[config.mk]
export PLATFORM = ihp-sg13g2
export DESIGN_NAME = car_state_tracker_flat
export DESIGN_NICKNAME = d
export VERILOG_FILES = /design/src/rtl/car_dash_pkg.sv /design/src/rtl/car_state_tracker_if.sv /design/src/rtl/car_state_tracker_bcd_score_counter.sv /design/src/rtl/car_state_tracker.sv /design/src/flat_wrapper.sv
export SDC_FILE = /design/constraint.sdc
export NUM_CORES = 1
export LEC_CHECK = 0
export ABC_CLOCK_PERIOD_IN_PS = 1300
export BUFFER_PORTS_ARGS = -buffer_cell sg13g2_buf_2
export CAP_MARGIN = 20
export CORE_ASPECT_RATIO = 1.4
export CORE_MARGIN = 20
export CORE_UTILIZATION = 25
export CTS_CLUSTER_DIAMETER = 100
export DETAILED_ROUTE_END_ITERATION = 8
export PLACE_DENSITY_LB_ADDON = 0.15
export SYNTH_ARGS = -nofsm -noshare
export SYNTH_HDL_FRONTEND = slang
export SYNTH_SLANG_ARGS = --single-unit
[constraint.sdc]
create_clock -name clk -period 1.3 [get_ports clk]
set_input_delay 0.065 -clock clk [delete_from_list [all_inputs] [get_ports clk]]
set_output_delay 0.065 -clock clk [all_outputs]
set_load 0.03 [all_outputs]
[src/rtl/car_dash_pkg.sv]
// Shared move/game codes and defaults for the car dash pipeline.
// Also carries the BCD magnitude compare used by the high-score path.
package car_dash_pkg;

  localparam int unsigned NUM_LANES_DEF  = 6;
  localparam int unsigned TICK_COUNT_DEF = 50000000;

  typedef enum logic [1:0] {
    MOVE_NONE  = 2'b00,
    MOVE_RIGHT = 2'b01,
    MOVE_LEFT  = 2'b10,
    MOVE_HIT   = 2'b11
  } move_e;

  typedef enum logic [1:0] {
    ST_IDLE = 2'b00,
    ST_RUN  = 2'b01,
    ST_OVER = 2'b10
  } game_st_e;

  // Packed BCD a > b, most-significant digit decides first.
  function automatic logic bcd_gt(
    input logic [15:0] a,
    input logic [15:0] b
  );
    logic gt;
    logic eq;
    gt = 1'b0;
    eq = 1'b1;
    for (int i = 3; i >= 0; i--) begin
      if (eq && (a[i*4+:4] > b[i*4+:4])) gt = 1'b1;
      if (a[i*4+:4] != b[i*4+:4]) eq = 1'b0;
    end
    return gt;
  endfunction

endpackage

[src/rtl/car_state_tracker_if.sv]
// Tracker bus: tick/move inputs in, car/game status out.
// hiScore exists only when HIGH_SCORE_EN is defined.
interface car_state_tracker_if;

  logic [31:0] clkCnt;
  logic        start;
  logic [1:0]  moveResult;
  logic [5:0]  position;
  logic [5:0]  carRow;
  logic [2:0]  lives;
  logic [15:0] score;
  logic [1:0]  gameState;
  logic        hitFlash;
`ifdef HIGH_SCORE_EN
  logic [15:0] hiScore;
`endif

  modport master (
    output clkCnt,
    output start,
    output moveResult,
    input  position,
    input  carRow,
    input  lives,
    input  score,
    input  gameState,
    input  hitFlash
`ifdef HIGH_SCORE_EN
    , input hiScore
`endif
  );

  modport slave (
    input  clkCnt,
    input  start,
    input  moveResult,
    output position,
    output carRow,
    output lives,
    output score,
    output gameState,
    output hitFlash
`ifdef HIGH_SCORE_EN
    , output hiScore
`endif
  );

endinterface

[src/rtl/car_state_tracker_bcd_score_counter.sv]
// 4-digit packed BCD counter: clear, load, increment, sticks at 9999.
// Clear beats load beats increment.
module bcd_score_counter (
  input  logic        clk,
  input  logic        rst,
  input  logic        clr,
  input  logic        inc,
  input  logic        ld,
  input  logic [15:0] ld_val,
  output logic [15:0] q
);

  logic [15:0] cnt_q;
  logic [15:0] cnt_d;
  logic        carry;

  // Next count with digit-to-digit carry ripple.
  always_comb begin
    cnt_d = cnt_q;
    carry = 1'b1;
    if (clr) begin
      cnt_d = '0;
    end else if (ld) begin
      cnt_d = ld_val;
    end else if (inc && (cnt_q != 16'h9999)) begin
      for (int i = 0; i < 4; i++) begin
        if (carry) begin
          if (cnt_q[i*4+:4] == 4'd9) begin
            cnt_d[i*4+:4] = 4'd0;
          end else begin
            cnt_d[i*4+:4] = cnt_q[i*4+:4] + 4'd1;
            carry = 1'b0;
          end
        end
      end
    end
  end

  // Count register.
  always_ff @(posedge clk) begin
    if (rst) cnt_q <= '0;
    else     cnt_q <= cnt_d;
  end

  assign q = cnt_q;

endmodule

[src/rtl/car_state_tracker.sv]
// Car lane position, lives, BCD score and game FSM after the move stage.
// Define HIGH_SCORE_EN to add the persistent hiScore output.
module car_state_tracker
  import car_dash_pkg::*;
#(
  parameter int unsigned TICK_COUNT  = TICK_COUNT_DEF,
  parameter int unsigned NUM_LANES   = NUM_LANES_DEF,
  parameter int unsigned START_POS   = 2,
  parameter int unsigned LIVES       = 3,
  parameter int unsigned FLASH_TICKS = 2
) (
  input logic                clk,
  input logic                rst,
  car_state_tracker_if.slave bus
);

  localparam logic [31:0] SMP_CNT = 32'(TICK_COUNT + 1);
  localparam logic [5:0]  MAX_POS = 6'(NUM_LANES - 1);
  localparam logic [5:0]  ST_POS  = 6'(START_POS);
  localparam logic [2:0]  LIVES_V = 3'(LIVES);
  localparam logic [3:0]  FLASH_V = 4'(FLASH_TICKS);

  game_st_e    state_q, state_d;
  logic [5:0]  pos_q, pos_d;
  logic [2:0]  lives_q, lives_d;
  logic [3:0]  fcnt_q, fcnt_d;
  logic        flash_q, flash_d;
  logic        start_q;
  logic        sample_en;
  logic        start_rise;
  logic        score_clr;
  logic        score_inc;
  logic [15:0] score;

  assign sample_en  = (bus.clkCnt == SMP_CNT);
  assign start_rise = bus.start & ~start_q;

  // Game FSM plus position, lives and flash next-state.
  always_comb begin
    state_d   = state_q;
    pos_d     = pos_q;
    lives_d   = lives_q;
    fcnt_d    = fcnt_q;
    flash_d   = flash_q;
    score_clr = 1'b0;
    score_inc = 1'b0;
    unique case (state_q)
      ST_IDLE, ST_OVER: begin
        if (start_rise) begin
          state_d   = ST_RUN;
          pos_d     = ST_POS;
          lives_d   = LIVES_V;
          fcnt_d    = '0;
          flash_d   = 1'b0;
          score_clr = 1'b1;
        end
      end
      ST_RUN: begin
        if (sample_en) begin
          score_inc = 1'b1;
          if (fcnt_q != '0) fcnt_d = fcnt_q - 4'd1;
          flash_d = (fcnt_d != '0);
          case (move_e'(bus.moveResult))
            MOVE_LEFT: begin
              if (pos_q < MAX_POS) pos_d = pos_q + 6'd1;
            end
            MOVE_RIGHT: begin
              if (pos_q != '0) pos_d = pos_q - 6'd1;
            end
            MOVE_HIT: begin
              fcnt_d  = FLASH_V;
              flash_d = 1'b1;
              if (lives_q <= 3'd1) begin
                lives_d   = '0;
                state_d   = ST_OVER;
                score_inc = 1'b0;
              end else begin
                lives_d = lives_q - 3'd1;
              end
            end
            default: ;
          endcase
        end
      end
      default: state_d = ST_IDLE;
    endcase
  end

  // State registers; start is edge-detected every cycle.
  always_ff @(posedge clk) begin
    if (rst) begin
      state_q <= ST_IDLE;
      pos_q   <= ST_POS;
      lives_q <= LIVES_V;
      fcnt_q  <= '0;
      flash_q <= 1'b0;
      start_q <= 1'b0;
    end else begin
      state_q <= state_d;
      pos_q   <= pos_d;
      lives_q <= lives_d;
      fcnt_q  <= fcnt_d;
      flash_q <= flash_d;
      start_q <= bus.start;
    end
  end

  bcd_score_counter u_score (
    .clk    (clk),
    .rst    (rst),
    .clr    (score_clr),
    .inc    (score_inc),
    .ld     (1'b0),
    .ld_val (16'h0000),
    .q      (score)
  );

`ifdef HIGH_SCORE_EN
  logic        hi_ld;
  logic [15:0] hi_score;

  assign hi_ld = (state_q == ST_RUN) && (state_d == ST_OVER)
              && bcd_gt(score, hi_score);

  bcd_score_counter u_hi (
    .clk    (clk),
    .rst    (rst),
    .clr    (1'b0),
    .inc    (1'b0),
    .ld     (hi_ld),
    .ld_val (score),
    .q      (hi_score)
  );

  assign bus.hiScore = hi_score;
`endif

  assign bus.position  = pos_q;
  assign bus.carRow    = 6'b000001 << pos_q;
  assign bus.lives     = lives_q;
  assign bus.score     = score;
  assign bus.gameState = state_q;
  assign bus.hitFlash  = flash_q;

endmodule

[src/flat_wrapper.sv]
// flat-port wrapper written by rule: the top's interface ports become plain ports
module car_state_tracker_flat import car_dash_pkg::*;
#(
  parameter int unsigned TICK_COUNT  = TICK_COUNT_DEF,
  parameter int unsigned NUM_LANES   = NUM_LANES_DEF,
  parameter int unsigned START_POS   = 2,
  parameter int unsigned LIVES       = 3,
  parameter int unsigned FLASH_TICKS = 2
)
  (clk, rst, bus_clkCnt, bus_start, bus_moveResult, bus_position, bus_carRow, bus_lives, bus_score, bus_gameState, bus_hitFlash);
  car_state_tracker_if bus_i ();
  input logic clk;
  input logic rst;
  input wire logic [$bits(bus_i.clkCnt)-1:0] bus_clkCnt;
  input wire logic [$bits(bus_i.start)-1:0] bus_start;
  input wire logic [$bits(bus_i.moveResult)-1:0] bus_moveResult;
  output wire logic [$bits(bus_i.position)-1:0] bus_position;
  output wire logic [$bits(bus_i.carRow)-1:0] bus_carRow;
  output wire logic [$bits(bus_i.lives)-1:0] bus_lives;
  output wire logic [$bits(bus_i.score)-1:0] bus_score;
  output wire logic [$bits(bus_i.gameState)-1:0] bus_gameState;
  output wire logic [$bits(bus_i.hitFlash)-1:0] bus_hitFlash;
  assign bus_i.clkCnt = bus_clkCnt;
  assign bus_i.start = bus_start;
  assign bus_i.moveResult = bus_moveResult;
  assign bus_position = bus_i.position;
  assign bus_carRow = bus_i.carRow;
  assign bus_lives = bus_i.lives;
  assign bus_score = bus_i.score;
  assign bus_gameState = bus_i.gameState;
  assign bus_hitFlash = bus_i.hitFlash;
  car_state_tracker #(.TICK_COUNT(TICK_COUNT), .NUM_LANES(NUM_LANES), .START_POS(START_POS), .LIVES(LIVES), .FLASH_TICKS(FLASH_TICKS)) u_core (.clk(clk), .rst(rst), .bus(bus_i));
endmodule
==> impl_metrics.py, run 1 <==
metrics = {
    "grt": {
        "antenna_found_initial": 0,
        "globalRouteOverflowTotal": 0,
        "grt_max_degree": 9,
        "grt_pass1_wl_um": 16400,
        "grt_pass1_vias": 2457,
        "grt.total_usage": 0.0533,
    },
    "floorplanning": {
        "ios": 71,
        "die_w_um": 148,
        "taps": 0,
        "fp.dieH_um": 191,
        "dieArea_sq_mm": 0.0282,
        "core.rowCount": 39,
        "start_util": 0.256,
        "core_area_sq_mm": 0.0159,
    },
    "clocking": {
        "cts.clk_slew.worst_paths_ns": 0.03,
        "root_buffer": "buf_8",
        "cts_tree": "built",
        "cts_htree_levels": 3,
        "clockBufferDepth": 2,
        "hold_buffers": 0,
        "cts_buffers": 9,
        "clock_sinks": 33,
        "clock_latency_ns": 0.17,
    },
    "sta": {
        "clock.fmax_ghz": 0.813,
        "slew_violations": 0,
        "min_period_ns": 1.23,
        "slew_headroom": 0.880,
        "fanout_violations": 0,
        "skew_ns": 0.00396,
        "finalSetupViolations": 0,
        "fin_tns_setup_ns": 0,
        "final_hold_viol_count": 0,
        "tightest_slew_ns": 0.302,
        "rsz0062_at_grt": "true",
        "finalCritPeriodShare": 0.946,
    },
    "placement": {
        "place_area_sq_mm": 0.00517,
        "dp_hpwl_um": 8720,
        "io_buffer_count": 70,
        "gp_congestion": 0.595,
        "dp_cells": 430,
    },
    "setup_path": {
        "crit_type": "register to register",
        "cpPeakStageDelay_ns": 0.20,
        "worstPathMaxFanout": 5,
        "start_kind": "register",
        "arrival_ns": 1.29,
        "cp_cell_sequence": "nor2b_2 > and4_1 > nand4_1 > buf_2 > and4_2 > buf_8 > nand3_1 > mux2_1",
        "cp_slowest_cell": "and4_1",
        "end_kind": "register",
        "crit_required_ns": 1.36,
    },
    "yosys": {
        "syn-mean-instance-area_sq_um": 13.9,
        "synth.yosys.seq_area_share": 0.398,
        "synth.distinct_cells": 30,
        "synthCells": 293,
        "ys_seq_elements": 33,
        "ys.warnings.count": 1,
        "synth_area_sq_mm": 0.00406,
    },
    "worst_hold_path": {
        "worstHoldPathType": "input port to register",
    },
    "route": {
        "drcViolationCount": 0,
        "avgViaCountPerCell": 5.55,
        "vias": 2498,
        "routed_wl_um": 10700,
        "initialDrtViolationCount": 149,
        "route.metal3.wl_um": 4590,
        "ant_nets": 0,
        "wl_metal4_um": 162,
        "metal2_length_um": 5990,
        "firstDrtPassIters": 4,
        "wire_per_inst_um": 23.9,
    },
    "run_status": {
        "status": "completed",
    },
    "final_layout": {
        "fin_util": 0.348,
        "drive_above_1_share": 0.244,
        "stdcell_area_sq_mm": 0.00552,
        "fillers": 1084,
        "nets": 482,
        "layout_commonest_cell": "buf_2",
        "antenna_cells": 0,
        "syn_to_final_growth_pct": 35.9,
        "final_cells": 450,
        "final_cell_mix": "82 x buf_2, 38 x buf_1, 36 x nor2_1",
        "regArea_sq_mm": 0.00162,
        "multiInputGateArea_sq_mm": 0.00224,
    },
    "pwr": {
        "ir_worst_vdd_v": 0.00569,
        "power.leakage_nw": 663,
        "p_total_mw": 2.40,
        "power.density_mw_per_mm2": 435,
    },
    "run": {
        "maxCapViolCount": 0,
    },
}
==> per-layer routing <==
metal / GRT usage / vias up / part of all wire
Metal5: 0 / - / 0
Metal4: 0 / 0 / 0.015
Metal3: 0.0812 / 38 / 0.43
Metal2: 0.139 / 1119 / 0.56
Metal1: - / 1341 / -
==> critical path: cells and delay by family (launching register included) <==
| family | cells | cell delay [ns] |
|---|---|---|
| mux | 1 | 0.15 |
| simple gates | 5 | 0.59 |
| buf+inv | 2 | 0.20 |
| flops | 1 | 0.18 |
==> kinds of logic (layout without fill, tap and decap cells) <==
| logic type | Yosys count | count (layout) | share of synthesized area |
|---|---|---|---|
| other cells | 1 | 33 | 0.00179 |
| xor+xnor | 3 | 3 | 0.0107 |
| mux | 3 | 3 | 0.0134 |
| simple gates | 176 | 176 | 0.406 |
| flops | 33 | 33 | 0.398 |
| buf+inv | 29 | 154 | 0.0571 |
| compound gates | 48 | 48 | 0.113 |
==> registers in the layout, summed over array words and instances (netlist names) <==
register	count
u_core.bus.lives	3
u_core.bus.hitFlash	1
u_core.bus.position	6
u_core.fcnt_q	4
u_core.bus.gameState	2
u_core.start_q	1
u_core.u_score.q	16
==> Yosys cell counts (all sizes together) <==
cell	count	area, sq um
a21o	1	12.7
nand2	28	203
nor3	14	127
nand3b	4	50.8
nor2b	16	145
xnor2	3	43.5
o21ai	18	163
buf	14	151
tiehi	1	7.26
nand4	20	218
and4	6	87.1
mux2	3	54.4
inv	15	81.6
and2	6	54.4
nor2	36	261
a22oi	3	32.5
a221oi	3	43.5
or3	2	25.4
a21oi	23	209
nor4	8	109
or2	3	30.8
nand2b	12	109
and3	6	76.2
dfrbpq	33	1620
or4	3	43.5
nand3	12	109
==> path summary, 6_finish.rpt <==
kind         slack [ns]  cells after the start                      end           startpoint
min                0.04                      2  u_core.bus.gameState[0]                  rst
min reg2reg        0.31                      1         u_core.fcnt_q[3]     u_core.fcnt_q[3]
max reg2reg        0.07                      8     u_core.u_score.q[15]  u_core.u_score.q[7]
max                0.07                      8     u_core.u_score.q[15]  u_core.u_score.q[7]
==> final cells by class <==
class,count,area share
repair buffers,123,0.197
clock buffers,9,0.0384
flip-flops and latches,33,0.294
tie cells,33,0.0434
inverters,15,0.0151
multi-input cells,230,0.405
clock inverters,7,0.00690
==> per-stage QoR <==
step | setup WS [ns] | hold WS, ns
finish | 0.0706 | 0.0398
global route | -0.0154 | 0.0345
CTS | 0.00792 | 0.0352
global placement | -0.0985 | 0.224
floorplan | 0.0150 | 0.155
detailed placement | -0.111 | 0.217
==> timing repair <==
action                     4_1_cts  5_1_grt
setup endpoints to repair        5       16
gates cloned                     0        0
resized for setup                3       10
setup buffers                    1        4
pin swaps                        2        8
==> power by group <==
group	total, mW	internal (mW)	switching (mW)
combinational	0.172	0.0710	0.101
clock	0.856	0.524	0.332
sequential	1.37	1.37	0.00361
Power figures use the tool's default switching activity.
==> run 2, diff against run 1 <==
--- a/config.mk
+++ b/config.mk
@@ -5,7 +5,7 @@
 export SDC_FILE = /design/constraint.sdc
 export NUM_CORES = 1
 export LEC_CHECK = 0
-export ABC_CLOCK_PERIOD_IN_PS = 1300
+export ABC_CLOCK_PERIOD_IN_PS = 1200
 export BUFFER_PORTS_ARGS = -buffer_cell sg13g2_buf_2
 export CAP_MARGIN = 20
 export CORE_ASPECT_RATIO = 1.4
@@ -14,6 +14,7 @@
 export CTS_CLUSTER_DIAMETER = 100
 export DETAILED_ROUTE_END_ITERATION = 8
 export PLACE_DENSITY_LB_ADDON = 0.15
+export REMOVE_ABC_BUFFERS = 1
 export SYNTH_ARGS = -nofsm -noshare
 export SYNTH_HDL_FRONTEND = slang
 export SYNTH_SLANG_ARGS = --single-unit
==> constraint.sdc (replaced) <==
create_clock -name clk -period 1.2 [get_ports clk]
set_input_delay 0.06 -clock clk [delete_from_list [all_inputs] [get_ports clk]]
set_output_delay 0.06 -clock clk [all_outputs]
set_load 0.03 [all_outputs]
==> impl_metrics.py, run 2 (synthesized netlist as in run 1, its figures left out) <==
metrics = {
    "final_layout": {
        "antenna_cells": 0,
        "syn_to_final_growth_pct": 45.1,
        "layout_commonest_cell": "buf_2",
        "nets": 508,
        "fin_util": 0.372,
        "drive_above_1_share": 0.271,
        "final_cell_mix": "78 x buf_2, 61 x buf_1, 33 x tiehi",
        "largest_register_ffs": 16,
    },
    "grt": {
        "grt_pass1_wl_um": 16100,
        "grt.total_usage": 0.0520,
        "grt_max_degree": 9,
        "antenna_found_initial": 0,
        "globalRouteOverflowTotal": 0,
        "grt_pass1_vias": 2401,
    },
    "sta": {
        "clock.fmax_ghz": 0.795,
        "finalSetupViolations": 13,
        "slew_violations": 0,
        "fanout_violations": 0,
        "setup_ws_ns": -0.0576,
        "fin_hold_ws_ns": 0.0551,
        "slew_headroom": 0.892,
        "skew_ns": 0.00283,
        "finalCritPeriodShare": 1.05,
        "rsz0062_at_grt": "true",
        "tightest_slew_ns": 0.271,
        "min_period_ns": 1.26,
        "final_hold_viol_count": 0,
    },
    "clocking": {
        "root_buffer": "buf_8",
        "clock_latency_ns": 0.17,
        "cts_htree_levels": 3,
        "cts_tree": "built",
        "cts_buffers": 9,
        "cts.clk_slew.worst_paths_ns": 0.03,
        "clockBufferDepth": 2,
        "clock_sinks": 33,
    },
    "floorplanning": {
        "core.rowCount": 39,
        "core_area_sq_mm": 0.0159,
        "start_util": 0.256,
        "die_w_um": 148,
        "dieArea_sq_mm": 0.0282,
        "fp.dieH_um": 191,
        "ios": 71,
        "taps": 0,
    },
    "route": {
        "routed_wl_um": 10800,
        "ant_nets": 0,
        "drcViolationCount": 0,
        "avgViaCountPerCell": 5.27,
        "firstDrtPassIters": 4,
        "wire_per_inst_um": 22.6,
        "vias": 2509,
        "initialDrtViolationCount": 128,
    },
    "worst_hold_path": {
        "hp-start": "bus_start",
        "worstHoldPathType": "input port to register",
    },
    "setup_path": {
        "crit_type": "register to register",
        "crit_family": "simple AND/OR/NAND/NOR gates",
        "crit_required_ns": 1.25,
        "startpoint": "u_core.u_score.q[7]",
        "cpPeakStageDelay_ns": 0.24,
        "end_kind": "register",
        "worst_r2r_startpoint": "u_core.u_score.q[7]",
        "start_kind": "register",
        "regToRegSetupSlack_ns": -0.06,
        "cp_slowest_cell": "nand4_1",
        "worstPathMaxFanout": 5,
        "path_buf_inv": 1,
        "arrival_ns": 1.31,
        "cp_cell_sequence": "nor2b_2 > and4_1 > and3_1 > nand4_1 > buf_1 > o21ai_1 > a21oi_1",
    },
    "placement": {
        "gp_congestion": 0.596,
        "dp_hpwl_um": 8680,
        "io_buffer_count": 70,
    },
    "run_status": {
        "status": "finished, violations left",
        "violations": "setup timing",
    },
    "pwr": {
        "power.leakage_nw": 638,
        "power.density_mw_per_mm2": 444,
        "ir_worst_vdd_v": 0.00451,
    },
    "run": {
        "maxCapViolCount": 0,
    },
}
==> run 2: changes by cell type in the layout (fill, tap and decap cells not counted), moves of 3 or more <==
cell and change:
a21oi_1 -5, a21oi_2 +5, nor3_2 +3, buf_1 +23, buf_8 +5, nor3_1 -3
nor2_2 +5, nor2_1 -5, buf_2 -4
==> run 2: cell type report <==
class	instances	area [sq um]
Clock inverter	7	38.1
Inverter	15	81.6
Sequential cell	33	1620
Multi-Input combinational cell	230	2340
Clock buffer	9	212
Timing Repair Buffer	149	1370
Fill cell	1103	9950
Tie cell	33	240
==> run 2: final timing paths <==
kind                            depth (start not counted)              endpoint
worst max-delay path                                    7  u_core.u_score.q[10]
worst min register to register                          1      u_core.fcnt_q[3]
worst min-delay path                                    2        u_core.start_q
worst max register to register                          7  u_core.u_score.q[10]
==> run 2: timing repair <==
| action | in CTS | in global routing |
|---|---|---|
| hold buffers | 0 | 0 |
| hold endpoints to repair | 0 | 0 |
| setup buffers | 6 | 12 |
| setup endpoints to repair | 23 | 31 |
| pin swaps | 12 | 24 |
| resized for setup | 12 | 35 |
==> run 2: worst reg2reg max path, delay by kind of cell, from the launching register on <==
kind / cells / stage delay, ns
AND/OR/NAND/NOR: 4 / 0.69
flip-flops: 1 / 0.18
AO/OA/AOI/OAI: 2 / 0.15
buffers and inverters: 1 / 0.13
==> run 2: per-stage QoR <==
step           area [sq um]  power [mW]  setup TNS, ns  instances  setup slack (ns)
6_report               5900        2.62         -0.312        476           -0.0576
5_1_grt                5900        2.72          -1.75        476            -0.135
3_3_place_gp           5250        1.68          -4.76        444            -0.240
2_1_floorplan          4150        1.59          -2.95        311            -0.268
3_5_place_dp           5250        1.68          -4.83        444            -0.244
4_1_cts                5580        2.62         -0.351        464           -0.0537
==> run 2: power by group <==
part           switching, mW  internal [mW]  total, mW
clock network          0.349          0.568      0.917
registers            0.00356           1.48       1.49
logic                  0.117         0.0961      0.213
total                  0.469           2.15       2.62
==> run 2: layer usage <==
layer	track usage	up-vias	routed length (um)
Metal2	0.135	1088	6040
Metal5	0	-	0
Metal3	0.0792	26	4620
Metal1	-	1395	-
Metal4	0	0	85
==> run 3, diff against run 2 <==
--- a/config.mk
+++ b/config.mk
@@ -18,3 +18,4 @@
 export SYNTH_ARGS = -nofsm -noshare
 export SYNTH_HDL_FRONTEND = slang
 export SYNTH_SLANG_ARGS = --single-unit
+export TNS_END_PERCENT = 5
==> impl_metrics.py, run 3 (synthesized netlist as in run 1, its figures left out) <==
metrics = {
    "pwr": {
        "clockPowerShare": 0.354,
        "swShare": 0.180,
        "power.density_mw_per_mm2": 462,
        "p_int_mw": 2.13,
        "sequentialPowerShare": 0.572,
        "power.leakage_nw": 648,
        "p_sw_mw": 0.467,
        "combPwrFrac": 0.074,
        "ir_worst_vdd_v": 0.00442,
    },
    "grt": {
        "antenna_found_initial": 0,
        "globalRouteOverflowTotal": 0,
        "grt_pass1_vias": 2390,
        "grt_pass1_wl_um": 16000,
        "grt.total_usage": 0.0516,
        "grt_max_degree": 9,
    },
    "sta": {
        "setup_ws_ns": -0.0526,
        "finalSetupViolations": 9,
        "slew_violations": 0,
        "rsz0062_at_grt": "true",
        "fanout_violations": 0,
        "finalCritPeriodShare": 1.04,
        "clock.fmax_ghz": 0.798,
        "min_period_ns": 1.25,
        "fin_hold_ws_ns": 0.0491,
        "fin_tns_setup_ns": -0.226,
        "skew_ns": 0.00360,
        "tightest_slew_ns": 0.271,
        "final_hold_viol_count": 0,
        "slew_headroom": 0.892,
    },
    "setup_path": {
        "rr_endpoint": "u_core.u_score.q[10]",
        "regToRegSetupSlack_ns": -0.05,
        "worst_r2r_startpoint": "u_core.u_score.q[5]",
        "arrival_ns": 1.30,
        "worstPathMaxFanout": 7,
        "end_kind": "register",
        "reg2regPathDepth": 8,
        "crit_type": "register to register",
        "start_kind": "register",
        "crit_required_ns": 1.25,
    },
    "floorplanning": {
        "dieArea_sq_mm": 0.0282,
        "ios": 71,
        "core_area_sq_mm": 0.0159,
        "fp.dieH_um": 191,
        "start_util": 0.256,
        "core.rowCount": 39,
        "taps": 0,
        "die_w_um": 148,
    },
    "final_layout": {
        "layout_commonest_cell": "buf_2",
        "final_cell_mix": "81 x buf_2, 53 x buf_1, 33 x nor2_1, 33 x tiehi, 32 x dfrbpq_1",
        "drive_above_1_share": 0.242,
        "antenna_cells": 0,
        "largest_register_ffs": 16,
        "syn_to_final_growth_pct": 38.4,
        "nets": 495,
    },
    "placement": {
        "dp_hpwl_um": 8680,
        "io_buffer_count": 70,
        "gp_congestion": 0.596,
    },
    "route": {
        "avgViaCountPerCell": 5.30,
        "routed_wl_um": 10500,
        "firstDrtPassIters": 4,
        "initialDrtViolationCount": 159,
        "wire_per_inst_um": 22.8,
        "drcViolationCount": 0,
        "ant_nets": 0,
        "vias": 2453,
    },
    "worst_hold_path": {
        "worstHoldPathType": "input port to register",
        "hp-start": "rst",
        "hold_path_end": "u_core.bus.gameState[0]",
        "hold_depth": 2,
    },
    "clocking": {
        "clockBufferDepth": 2,
        "clock_sinks": 33,
        "cts_buffers": 9,
        "cts_tree": "built",
        "cts_htree_levels": 3,
        "root_buffer": "buf_8",
        "cts.clk_slew.worst_paths_ns": 0.03,
        "clock_latency_ns": 0.17,
        "hold_buffers": 0,
    },
    "run": {
        "maxCapViolCount": 0,
    },
    "run_status": {
        "status": "finished, violations left",
        "violations": "setup timing",
    },
}
==> run 3: cell count changes in the layout (fill, tap and decap cells not counted), moves of 3 or more <==
cell,before,now
a21oi_1,17,21
a21oi_2,6,2
buf_1,61,53
buf_2,78,81
buf_8,17,10
==> run 3: area by class of cell <==
class                      count  area, sq um
fill                        1123        10200
multi-input combinational    230         2280
sequential                    33         1620
timing repair buffer         136         1160
tie                           33          240
clock buffer                   9          212
inverter                      15         81.6
clock inverter                 7         38.1
==> run 3: power groups by stage <==
stage / Combinational [mW] / Clock (mW) / Sequential (mW)
floorplan: 0.0827 / 0 / 1.50
global placement: 0.184 / 0 / 1.50
detailed placement: 0.186 / 0 / 1.50
CTS: 0.187 / 0.951 / 1.48
global route: 0.212 / 0.999 / 1.49
finish: 0.193 / 0.921 / 1.49
==> run 3: worst max-delay path, cell delays in order, from the launching register on <==
cell and delay (ns):
dfrbpq_1 0.18, buf_4 0.09, inv_1 0.05, and4_1 0.18
and3_1 0.12, nand4_1 0.23, buf_1 0.13, o21ai_1 0.08
a21oi_1 0.07
==> run 3: metal layers <==
| layer | GRT usage | wire length (um) | vias up |
|---|---|---|---|
| Metal2 | 0.134 | 5850 | 1071 |
| Metal1 | - | - | 1372 |
| Metal5 | 0 | 0 | - |
| Metal4 | 0 | 32 | 0 |
| Metal3 | 0.0791 | 4650 | 10 |
==> run 3: worst max-delay path by stage <==
stage | startpoint | slack [ns] | endpoint
2_1_floorplan | bus_clkCnt[12] | -0.27 | u_core.bus.position[1]
3_3_place_gp | bus_clkCnt[12] | -0.24 | u_core.fcnt_q[1]
3_5_place_dp | bus_clkCnt[12] | -0.24 | u_core.fcnt_q[1]
4_1_cts | u_core.u_score.q[7] | -0.05 | u_core.u_score.q[10]
5_1_grt | u_core.u_score.q[5] | -0.14 | u_core.u_score.q[10]
6_report | u_core.u_score.q[5] | -0.05 | u_core.u_score.q[10]
==> run 3: metrics by stage <==
stage	utilization	cell area [sq um]	cells	power [mW]	worst slack [ns]
after floorplan	-	4150	311	1.59	-0.268
after global placement	0.332	5250	444	1.68	-0.240
after detailed placement	0.332	5250	444	1.68	-0.244
after CTS	0.350	5550	461	2.62	-0.0537
after global routing	0.355	5620	463	2.70	-0.135
final	0.355	5620	463	2.60	-0.0526
==> run 3: timing repair <==
item | in CTS | in global routing
setup buffers | 2 | 2
endpoints found under the setup margin | 23 | 31
resized for setup | 10 | 13
pin swaps | 11 | 10
